===== src/rtl/bcd_serial_subtractor.sv =====
// bcd_serial_subtractor: digit-serial packed-BCD x - y, LSD first, registered borrow, start/busy/done handshake.
// Define BCD_SUB_SIGN_MAG_EN to return |x-y| with bout as the sign instead of the ten's complement.
module bcd_serial_subtractor #(
    parameter int DIGITS = 4
) (
    input  logic                clk,
    input  logic                rst_n,
    input  logic                start,
    input  logic [4*DIGITS-1:0] x,
    input  logic [4*DIGITS-1:0] y,
    output logic [4*DIGITS-1:0] out,
    output logic                bout,
    output logic                err,
    output logic                busy,
    output logic                done
);
    localparam int IW = DIGITS > 1 ? $clog2(DIGITS) : 1;
    localparam logic [IW-1:0] LAST = IW'(DIGITS - 1);

`ifdef BCD_SUB_SIGN_MAG_EN
    typedef enum logic [1:0] {IDLE, RUN, DONE, COMP} state_t;
`else
    typedef enum logic [1:0] {IDLE, RUN, DONE} state_t;
`endif

    state_t state, state_nx;
    logic [4*DIGITS-1:0] xr, yr;
    logic [IW-1:0] idx;
    logic borrow, accept, last, in_err;
    logic [3:0] a, b, d;
    logic [4:0] t;

`ifdef BCD_SUB_SIGN_MAG_EN
    // COMP negates the stored result in place: 0 - out_i with a fresh borrow chain
    assign a = state == COMP ? 4'd0 : xr[4*idx +: 4];
    assign b = state == COMP ? out[4*idx +: 4] : yr[4*idx +: 4];
    assign busy = state == RUN || state == COMP;
`else
    assign a = xr[4*idx +: 4];
    assign b = yr[4*idx +: 4];
    assign busy = state == RUN;
`endif

    assign done = state == DONE;
    assign accept = start && !busy;
    assign last = idx == LAST;
    assign t = {1'b0, a} - {1'b0, b} - {4'd0, borrow};
    assign d = t[4] ? t[3:0] + 4'd10 : t[3:0];

    always_comb begin
        in_err = 1'b0;
        for (int i = 0; i < DIGITS; i++)
            in_err = in_err | (x[4*i +: 4] > 4'd9) | (y[4*i +: 4] > 4'd9);
    end

    always_comb begin
        state_nx = state;
        case (state)
            IDLE: state_nx = start ? RUN : IDLE;
`ifdef BCD_SUB_SIGN_MAG_EN
            RUN:  state_nx = last ? (t[4] ? COMP : DONE) : RUN;
            COMP: state_nx = last ? DONE : COMP;
`else
            RUN:  state_nx = last ? DONE : RUN;
`endif
            DONE: state_nx = start ? RUN : IDLE;
            default: state_nx = IDLE;
        endcase
    end

    always_ff @(posedge clk or negedge rst_n) begin
        if (!rst_n)
            state <= IDLE;
        else
            state <= state_nx;
    end

    always_ff @(posedge clk or negedge rst_n) begin
        if (!rst_n) begin
            xr     <= '0;
            yr     <= '0;
            out    <= '0;
            bout   <= 1'b0;
            err    <= 1'b0;
            idx    <= '0;
            borrow <= 1'b0;
        end else if (accept) begin
            xr     <= x;
            yr     <= y;
            out    <= '0;
            bout   <= 1'b0;
            err    <= in_err;
            idx    <= '0;
            borrow <= 1'b0;
        end else if (busy) begin
            out[4*idx +: 4] <= d;
            idx    <= last ? '0 : idx + 1'b1;
            borrow <= last ? 1'b0 : t[4];
            if (state == RUN && last)
                bout <= t[4];
        end
    end
endmodule


===== config.mk =====
export PLATFORM = ihp-sg13g2
export DESIGN_NAME = bcd_serial_subtractor
export DESIGN_NICKNAME = d
export VERILOG_FILES = /design/src/rtl/bcd_serial_subtractor.sv
export SDC_FILE = /design/constraint.sdc
export NUM_CORES = 1
export LEC_CHECK = 0
export ABC_CLOCK_PERIOD_IN_PS = 2000
export BUFFER_PORTS_ARGS = -buffer_cell sg13g2_buf_2
export CAP_MARGIN = 20
export CORE_ASPECT_RATIO = 1.75
export CORE_UTILIZATION = 29
export DETAILED_ROUTE_END_ITERATION = 8
export SLEW_MARGIN = 20
export SYNTH_ARGS = -nofsm -noshare
export SYNTH_HDL_FRONTEND = slang
export SYNTH_SLANG_ARGS = --single-unit

===== constraint.sdc =====
create_clock -name clk -period 2 [get_ports clk]
set_input_delay 0.4 -clock clk [delete_from_list [all_inputs] [get_ports clk]]
set_output_delay 0.4 -clock clk [all_outputs]
set_load 0.02 [all_outputs]

# Yosys cells after proc, flatten, opt, wreduce, memory -nomap -nowiden
# Index checks and enable logic that the tools add are counted.
# totals
in_bits	35
out_inout_bits	20
register_bits	55
elab_cells	59
# op_classes
mux	16
n_shift	4
order_cmp	8
bitwise	7
add_sub_neg	5
n_eq_ne	3
n_reduce_logical	8
# ops
cell	n
$neg 4->34	1
$shift 4x34->16 const A	1
$shiftx 4x34->16	1
$gt 4x4->1 const B	8
$mux 16	2
$shiftx 16x5->4	2
$bwmux 16	1
$mux 2	4
$mux 1	7
$or 1x1->1	7
$sub 4x4->5	1
$sub 5x1->5	1
$add 4x4->4 const B	1
$eq 2x2->1 const B	2
$mux 4	1
$pmux 2 s2	1
$reduce_bool 2->1	2
$add 2x1->2 const B	1
$eq 2x1->1 const B	1
$logic_and 1x1->1	2
$logic_not 2->1	1
$reduce_and 2->1	1
$reduce_or 2->1	1
$logic_not 1->1	1

# Depth between registers and ports, before layout
# Gate-level depths: netlist of run 1.
# logic_depth
ltp_word	9
ltp_mapped	10
depth_no_buf	8

# Worst setup path after synthesis of run 1
# Ideal clock, no wire load.
# synth_path
kind	reg-to-reg
startpoint	register idx[0]
endpoint	register out[9]
path_slack_ns	0.393
synth_period_minus_slack_ns	1.607
stages_incl_launch_ff	11
required_time_ns	1.870
path_buffers	2
arrival_time_ns	1.478
setup_ns	0.130
path_cell_list	dfrbpq_1 buf_16 mux4_1 nand2b_1 nand4_1 and2_1 buf_4 o21ai_1 a21oi_2 xnor2_1 o21ai_1
# synth_via
elab_chain_cells	9
elab_cells_between_ends	12
classes_between	add/sub: 4; shift: 4; mux: 4
# synth_rtl
item	line	rtl
start: declaration	28	logic [IW-1:0] idx;
start signal: assignment	97	idx <= last ? '0 : idx + 1'b1;
$shiftx 16x5->4 (on tied branches)	39, 40	
$sub 4x4->5	47	assign t = {1'b0, a} - {1'b0, b} - {4'd0, borrow};
$sub 5x1->5	47	
$add 4x4->4	48	assign d = t[4] ? t[3:0] + 4'd10 : t[3:0];
$mux 4	48	
$shiftx 4x34->16	96	out[4*idx +: 4] <= d;
$bwmux 16 (*)	96	
$mux 16 (*)	95	end else if (busy) begin
$mux 16 (*)	87	end else if (accept) begin
end signal: assignment	82	out <= '0;
end signal: assignment	90	out <= '0;
end signal: indexed assignment	96	
end: declaration	11	output logic [4*DIGITS-1:0] out,
# Every way passes the cells marked *; elsewhere a longest branch is shown, timed or not. The select of a mux whose other input is x is not followed.
# A chain may end at the register's enable or synchronous reset.

# Worst setup path in the final report of run 1
# layout_path
startpoint	register idx[0]
endpoint	register out[11]
# Same word-level chain as after synthesis.

==> key figures, run 1 <==
Status
  – Status: completed

Critical path
  – Crit-path slowest cell: mux4_1
  – Number of buffers and inverters on the critical path: 0
  – WP depth: 8
  – Most frequent CP cell: o21ai_1
  – Critical path type: flip-flop to flip-flop
  – Critical Path Source Type: flip-flop
  – CP endpoint kind: flip-flop
  – CP cell instances: mux4_1 > nor2b_2 > o21ai_1 > xnor2_1 > nand4_1 > nand3_1 > o21ai_1 > o21ai_1
  – Top delay family on crit path: compound AO/OA/AOI/OAI gates
  – Crit path required time: 2040 ps
  – R2R depth: 8
  – Max stage delay on crit path: 290 ps
  – Arr. time, crit path: 1840 ps
  – CP Max Fanout: 7

CTS
  – Root buffer cell: buf_8
  – Deepest clock path buffer count: 2
  – Num Clock Sinks: 55
  – Setup repair bufs after CTS: 0
  – Clock latency on the worst-skew pair: 170 ps
  – CTS tree: done
  – H-tree depth: 3
  – Clock Pin Slew Worst Setup and Hold Paths: 30 ps
  – TritonCTS buffer count: 9

Timing
  – Final Cycle Share: 89.74%
  – Final clock skew: 3.959 ps
  – Min Tclk post-route: 1795 ps
  – Pins Over Slew Limit: 0
  – RSZ-0062 raised after global routing: no
  – Post-route setup TNS: 0 ps
  – Final hold viol count: 0
  – Max-fanout violation count: 0
  – Final Hold Slack: 285.5 ps
  – Final worst slack: 205.2 ps
  – Peak Freq: 557.2 MHz
  – Slew @ Worst Pin: 278.9 ps
  – Relative slew slack: 88.88%
  – Finish-stage setup viols: 0

Synthesis
  – Ys flop type: dfrbpq_1
  – Distinct cells, synth: 30
  – Synth top area share: 54.42%
  – Mean Syn Cell Area: 20.98 µm²
  – Area contributors post-synth: dfrbpq_1, mux2_1, mux4_1
  – Most frequent cell after synthesis: dfrbpq_1
  – Mapped Nets: 271
  – Yosys synthesis warning count: 1
  – Yosys reg bits: 55
  – Top cells by instance count after synthesis: dfrbpq_1, mux2_1, o21ai_1
  – Netlist Area Pre-Place: 4951 µm²
  – Seq/Total Area, Yosys: 54.42%
  – Yosys top cell by area: dfrbpq_1
  – Cell count after synthesis: 236

Floorplanning
  – Die width: 133.8 µm
  – # Taps: 0
  – Die Height: 207.9 µm
  – Initial core utilization: 29.58%
  – Ports: 55
  – Row cnt: 45
  – Die area: 27810 µm²
  – Core Footprint: 16740 µm²

GRT
  – Number of global-route vias before repair: 2090
  – Largest net degree at the start of global routing: 9
  – Initial antenna violation count: 0
  – Global Route Usage Sum: 4.919%
  – First-pass GRT wire length: 14.41 mm
  – Grt total ovfl: 0

Final layout
  – Area Overhead vs Synth: 14.99%
  – Final nets: 351
  – Antenna cell count: 0
  – Layout cell share with drive strength beyond 1: 22.22%
  – Final-layout fill cell count: 1074

Routing
  – Initial DRC Count: 129
  – Final wirelength: 9.634 mm
  – Via density: 6.467
  – DRC: 0
  – Pre-antenna DRT Iters: 4
  – Via count: 2037
  – Wirelength per Cell: 30.58 µm
  – Post-route ant nets: 0

Job
  – # Max-Cap Violations: 0

Hold path
  – Worst Hold Class: flip-flop to flip-flop
  – Hold Path Depth: 2

Placement
  – Worst slack, placed: 78.53 ps
  – Routability cong.: 0.5023
  – Port bufs: 54
  – Dpl hpwl: 8.063 mm
-- worst paths after layout --
check / from / end / slack (ps)
setup reg to reg: idx[0] / out[11] / 210
hold reg to reg: out[6] / out[6] / 290
max in group asynchronous: rst_n / yr[13] / 1040
min in group asynchronous: rst_n / xr[14] / 440
hold / removal: out[6] / out[6] / 290
setup / recovery: idx[0] / out[11] / 210
-- worst register-to-register path: cells and delay by family, from the launching register on --
kind             cells  stage delay (ps)
AO/OA/AOI/OAI        3              480
AND/OR/NAND/NOR      3              340
multiplexers         1              290
flip-flops           1              280
XOR/XNOR             1              270
-- final cells by class --
cell class                      count  area (µm²)  area share (%)
Multi-Input combinational cell    159        2039           35.82
Timing Repair Buffer               81       685.8           12.05
Sequential cell                    55        2696           47.36
Clock inverter                      1       5.443         0.09560
Inverter                           10       54.43          0.9560
Clock buffer                        9       212.3           3.728
-- flip-flops by register name, indices dropped and copies added (netlist names) --
name    flops
idx         2
borrow      1
bout        1
xr         16
state       2
err         1
out        16
yr         16
-- layer usage --
metal	vias up	track usage (%)	routed length (µm)
Metal1	1070	-	-
Metal2	918	13.81	5699
Metal3	49	6.710	3681
Metal4	0	0	253
Metal5	-	0	0
-- kinds of logic (layout without fill, tap and decap cells) --
family	Yosys count	after routing	synth area share (%)
AOI/OAI and AO/OA	44	44	8.904
and+or+nand+nor	70	70	12.94
xor gates and xnor gates	5	5	1.466
DFF	55	55	54.42
buffers and inverters	22	101	4.397
muxes	40	40	17.88
-- layout by cell type, fill, tap and decap left out, types with 3 or more instances in the layout --
cell type,instances
or2_1,3
buf_1,27
nand2b_2,3
mux2_1,32
nand4_1,8
mux4_1,8
nand3_1,22
dfrbpq_1,54
o21ai_1,32
nand2b_1,4
a221oi_1,5
buf_2,54
inv_1,11
nand2_1,11
buf_8,9
a21oi_1,3
nor2_1,10
xnor2_1,3
-- per-stage QoR --
stage                     std cells  cell area, µm²  util (%)
after floorplan                 236            4952         -
after global placement          305            5474     32.70
after detailed placement        305            5474     32.70
after CTS                       315            5692     34.01
after global routing            315            5694     34.02
final                           315            5694     34.02
-- timing repair --
action,in CTS,in global routing
endpoints found under the setup margin,0,4
hold buffers,0,0
resized for setup,0,1
Power of run 1 is left out: the tool's default activity adds up to more than one toggle a clock period on the data nets, which glitch-free logic cannot reach.
==> run 2: changes to the inputs <==
--- a/config.mk
+++ b/config.mk
@@ -5,12 +5,14 @@
 export SDC_FILE = /design/constraint.sdc
 export NUM_CORES = 1
 export LEC_CHECK = 0
-export ABC_CLOCK_PERIOD_IN_PS = 2000
+export ABC_CLOCK_PERIOD_IN_PS = 1450
 export BUFFER_PORTS_ARGS = -buffer_cell sg13g2_buf_2
 export CAP_MARGIN = 20
 export CORE_ASPECT_RATIO = 1.75
-export CORE_UTILIZATION = 29
+export CORE_UTILIZATION = 45
 export DETAILED_ROUTE_END_ITERATION = 8
+export HOLD_SLACK_MARGIN = 0.03
+export PLACE_DENSITY = 0.71
 export SLEW_MARGIN = 20
 export SYNTH_ARGS = -nofsm -noshare
 export SYNTH_HDL_FRONTEND = slang
==> constraint.sdc (replaced) <==
create_clock -name clk -period 1.45 [get_ports clk]
set_input_delay 0.29 -clock clk [delete_from_list [all_inputs] [get_ports clk]]
set_output_delay 0.29 -clock clk [all_outputs]
set_load 0.02 [all_outputs]
==> run 2 against run 1 <==
The flow now finishes with violations (setup timing). Sequential share of layout area is 3.0 points lower. Via count increased by 6.0%. Worst setup slack worse by 340 ps. Critical endpoint is now out[14].
==> key figures, run 2 (synthesized netlist as in run 1, its figures left out) <==
CTS
  – CTS tree: done
  – Root buffer cell: buf_4
  – Deepest clock path buffer count: 2
  – H-tree depth: 3
  – Clock Pin Slew Worst Setup and Hold Paths: 50 ps
  – Num Clock Sinks: 55
  – TritonCTS buffer count: 9
  – Clock latency on the worst-skew pair: 230 ps
  – Hold_buf cts: 0

Final layout
  – Final-layout fill cell count: 595
  – Final Core Density: 56.72%
  – Most frequent cells in the layout: buf_2, buf_1, dfrbpq_1
  – Layout cell share with drive strength beyond 1: 26.03%
  – Final nets: 395
  – Antenna cell count: 0
  – Most common cell after layout, fill and taps aside: buf_2
  – Area Overhead vs Synth: 22.72%
  – Sequential cell area: 2698 µm²
  – Top flop regs: out (16), xr (16), yr (16)
  – Area of the multi-input gates: 2054 µm²

Timing
  – Min Tclk post-route: 1588 ps
  – Slew @ Worst Pin: 235.4 ps
  – Max-fanout violation count: 0
  – RSZ-0062 raised after global routing: yes
  – Finish-stage setup viols: 14
  – Final hold viol count: 0
  – Peak Freq: 629.6 MHz
  – Final Hold Slack: 242.6 ps
  – Pins Over Slew Limit: 0
  – Final clock skew: 5.376 ps
  – Relative slew slack: 90.61%
  – Final worst slack: -138.2 ps
  – Final Cycle Share: 109.5%

GRT
  – Largest net degree at the start of global routing: 9
  – Initial antenna violation count: 0
  – Grt total ovfl: 0
  – Global Route Usage Sum: 6.616%
  – Number of global-route vias before repair: 2126
  – First-pass GRT wire length: 14.32 mm

Routing
  – Via density: 5.918
  – Post-route ant nets: 0
  – DRC: 0
  – Pre-antenna DRT Iters: 5
  – Initial DRC Count: 83
  – Wirelength per Cell: 25.67 µm
  – Via count: 2160
  – Final wirelength: 9.368 mm

Critical path
  – Critical path type: flip-flop to flip-flop
  – Max stage delay on crit path: 260 ps
  – CP endpoint kind: flip-flop
  – CP Max Fanout: 5
  – Arr. time, crit path: 1710 ps
  – Critical Path Source Type: flip-flop
  – Crit-path slowest cell: mux4_1
  – RR Startpoint: idx[0]
  – Critical Path Source: idx[0]
  – Crit path required time: 1570 ps
  – Most frequent CP cell: buf_2
  – CP cell instances: buf_2 > mux4_1 > nand2b_1 > nand4_1 > and2_1 > buf_2 > a21o_1 > a221oi_1 > nand2b_2 > o21ai_1
  – Number of buffers and inverters on the critical path: 2
  – Internal reg-to-reg setup slack: -140 ps
  – Top delay family on crit path: simple AND/OR/NAND/NOR gates

Floorplanning
  – Core Footprint: 10710 µm²
  – Die area: 19860 µm²
  – Initial core utilization: 46.22%
  – Die Height: 173.8 µm
  – Row cnt: 36
  – Ports: 55
  – # Taps: 0
  – Die width: 114.3 µm

Status
  – Status: finished with violations
  – Failing checks: setup timing

Hold path
  – Worst Hold Class: primary input to flip-flop
  – Hold_sp: x[4]

Placement
  – Routability cong.: 0.5124
  – Dpl hpwl: 7.615 mm
  – Port bufs: 54

Job
  – # Max-Cap Violations: 0
## run 2: cell type report
type / instances / share of cell area [%]
multi-input cells: 159 / 33.80
clock buffers: 15 / 2.867
repair buffers: 125 / 17.92
inverters: 10 / 0.9256
flip-flops and latches: 55 / 44.40
clock inverters: 1 / 0.08958
## run 2: stage by stage
| stage | TNS (ps) | area, µm² | instances | setup WS [ps] |
|---|---|---|---|---|
| 6_report | -1665 | 6076 | 365 | -138.2 |
| 5_1_grt | -3300 | 6076 | 365 | -262.5 |
| 4_1_cts | -1261 | 6011 | 361 | -112.1 |
| 3_5_place_dp | -1698 | 5753 | 339 | -200.8 |
| 3_3_place_gp | -1293 | 5753 | 339 | -162.0 |
| 2_1_floorplan | -634.3 | 4953 | 236 | -95.63 |
## run 2: final timing paths
path                           end  cells past startpoint
max                        out[14]                     10
min                          xr[4]                      2
max reg2reg                out[14]                     10
min reg2reg                 out[4]                      2
max in group asynchronous    xr[3]                      3
min in group asynchronous  out[12]                      1
## run 2: what timing repair did
item | 4_1_cts | 5_1_grt
endpoints found under the setup margin | 12 | 18
pin swaps | 13 | 10
setup buffers | 6 | 5
resized for setup | 6 | 6
## run 2: per-layer routing
layer	GRT usage (%)	routed length, µm
Metal2	18.59	5560
Metal3	8.641	3471
Metal4	0.1365	327
Metal5	0	9
Power of run 2 is left out for the same reason.
==> run 3: changes to the inputs <==
--- a/config.mk
+++ b/config.mk
@@ -13,7 +13,9 @@
 export DETAILED_ROUTE_END_ITERATION = 8
 export HOLD_SLACK_MARGIN = 0.03
 export PLACE_DENSITY = 0.71
+export SETUP_SLACK_MARGIN = 0.2
 export SLEW_MARGIN = 20
 export SYNTH_ARGS = -nofsm -noshare
 export SYNTH_HDL_FRONTEND = slang
 export SYNTH_SLANG_ARGS = --single-unit
+export TNS_END_PERCENT = 10
==> run 3 against run 2 <==
The run still ends with setup timing unresolved. Worst hold slack worse by 5.0 ps. Die area unchanged. First-iteration DRC count shrank 24%. Clock skew grew 5.0 ps. Fmax fell by 3.0%. Global-route usage rose by 0.18 points.
==> key figures, run 3 (synthesized netlist as in run 1, its figures left out) <==
Status
  – Status: finished with violations
  – Failing checks: setup timing

Placement
  – Port bufs: 54
  – Worst slack, placed: -204.8 ps
  – Routability cong.: 0.4968
  – Dpl hpwl: 7.719 mm

Job
  – # Max-Cap Violations: 0

Timing
  – RSZ-0062 raised after global routing: yes
  – Min Tclk post-route: 1637 ps
  – Peak Freq: 610.9 MHz
  – Relative slew slack: 88.68%
  – Pins Over Slew Limit: 0
  – Final worst slack: -187.0 ps
  – Final clock skew: 10.35 ps
  – Max-fanout violation count: 0
  – Final hold viol count: 0
  – Final Cycle Share: 112.9%
  – Slew @ Worst Pin: 284.0 ps
  – Finish-stage setup viols: 12

Final layout
  – Most common cell after layout, fill and taps aside: buf_2
  – Most frequent cells in the layout: buf_2, dfrbpq_1, buf_1
  – Antenna cell count: 0
  – Layout cell share with drive strength beyond 1: 25.64%
  – Top flop regs: out (16), xr (16), yr (16)
  – Final nets: 381
  – Final Core Density: 55.61%
  – Area Overhead vs Synth: 20.30%
  – Final-layout fill cell count: 580

Routing
  – DRC: 0
  – Post-route ant nets: 0
  – Pre-antenna DRT Iters: 4
  – Initial DRC Count: 63
  – Via density: 6.188
  – Wirelength per Cell: 27.00 µm
  – Via count: 2172
  – Final wirelength: 9.477 mm

Critical path
  – R2r endpoint: out[14]
  – CP endpoint kind: flip-flop
  – Critical Path Source Type: flip-flop
  – R2R depth: 10
  – CP Max Fanout: 6
  – Crit path required time: 1560 ps
  – Critical path type: flip-flop to flip-flop
  – Internal reg-to-reg setup slack: -190 ps
  – RR Startpoint: idx[0]
  – Arr. time, crit path: 1750 ps

CTS
  – Deepest clock path buffer count: 2
  – H-tree depth: 3
  – TritonCTS buffer count: 9
  – Hold_buf cts: 0
  – Root buffer cell: buf_4
  – Num Clock Sinks: 55
  – Clock Pin Slew Worst Setup and Hold Paths: 60 ps
  – Clock latency on the worst-skew pair: 240 ps
  – CTS tree: done

Floorplanning
  – Core Footprint: 10710 µm²
  – Row cnt: 36
  – Initial core utilization: 46.22%
  – # Taps: 0
  – Die width: 114.3 µm
  – Die area: 19860 µm²
  – Ports: 55
  – Die Height: 173.8 µm

GRT
  – Grt total ovfl: 0
  – First-pass GRT wire length: 14.76 mm
  – Initial antenna violation count: 0
  – Global Route Usage Sum: 6.796%
  – Largest net degree at the start of global routing: 9
  – Number of global-route vias before repair: 2197

Hold path
  – Hold_sp: x[8]
  – Hold Path Depth: 2
  – Worst Hold Class: primary input to flip-flop
  – Hold Path End: xr[8]
## run 3: how the worst max path moves through the flow
stage          slack (ps)  depth (start not counted)  startpoint      end
2_1_floorplan        -100                         10      idx[0]   out[9]
3_3_place_gp         -140                         10      idx[0]  out[10]
3_5_place_dp         -200                          9      idx[0]   out[7]
4_1_cts              -170                         10      idx[0]  out[14]
5_1_grt              -300                         10      idx[0]   out[2]
6_report             -190                         10      idx[0]  out[14]
## run 3: critical path, cell delays in order (launching register included)
cell and delay, ps:
dfrbpq_2 240, buf_2 100, mux4_1 260, nor2b_1 120, nand2b_1 130, xnor2_1 110
buf_2 140, nand2_1 60, a221oi_1 160, nand2b_2 150, o21ai_1 70
## run 3: timing repair
| action | 4_1_cts | 5_1_grt |
|---|---|---|
| pin swaps | 11 | 11 |
| resized for setup | 4 | 5 |
| setup endpoints to repair | 18 | 20 |
| hold endpoints to repair | 0 | 0 |
| setup buffers | 1 | 4 |
## run 3: routing by layer
layer,wire (µm),global-route usage (%)
Metal3,3413,8.603
Metal2,5623,19.07
Metal4,441,0.5007
Metal5,0,0
## run 3: cell type report
cell class	instances	area, µm²	area share (%)
inverter	10	54.43	0.9138
clock buffer	15	174.2	2.924
sequential	55	2698	45.29
timing repair buffer	111	979.8	16.45
clock inverter	1	5.443	0.09138
multi-input combinational	159	2045	34.33
## run 3: stage by stage
step	hold WS (ps)	area, µm²	std cells	TNS [ps]
CTS	221.4	5895	347	-1702
detailed placement	280.2	5699	330	-2106
floorplan	263.3	4953	236	-680.3
global placement	275.2	5699	330	-1370
global route	211.9	5957	351	-3306
finish	237.6	5957	351	-1783
Power of run 3 is left out for the same reason.
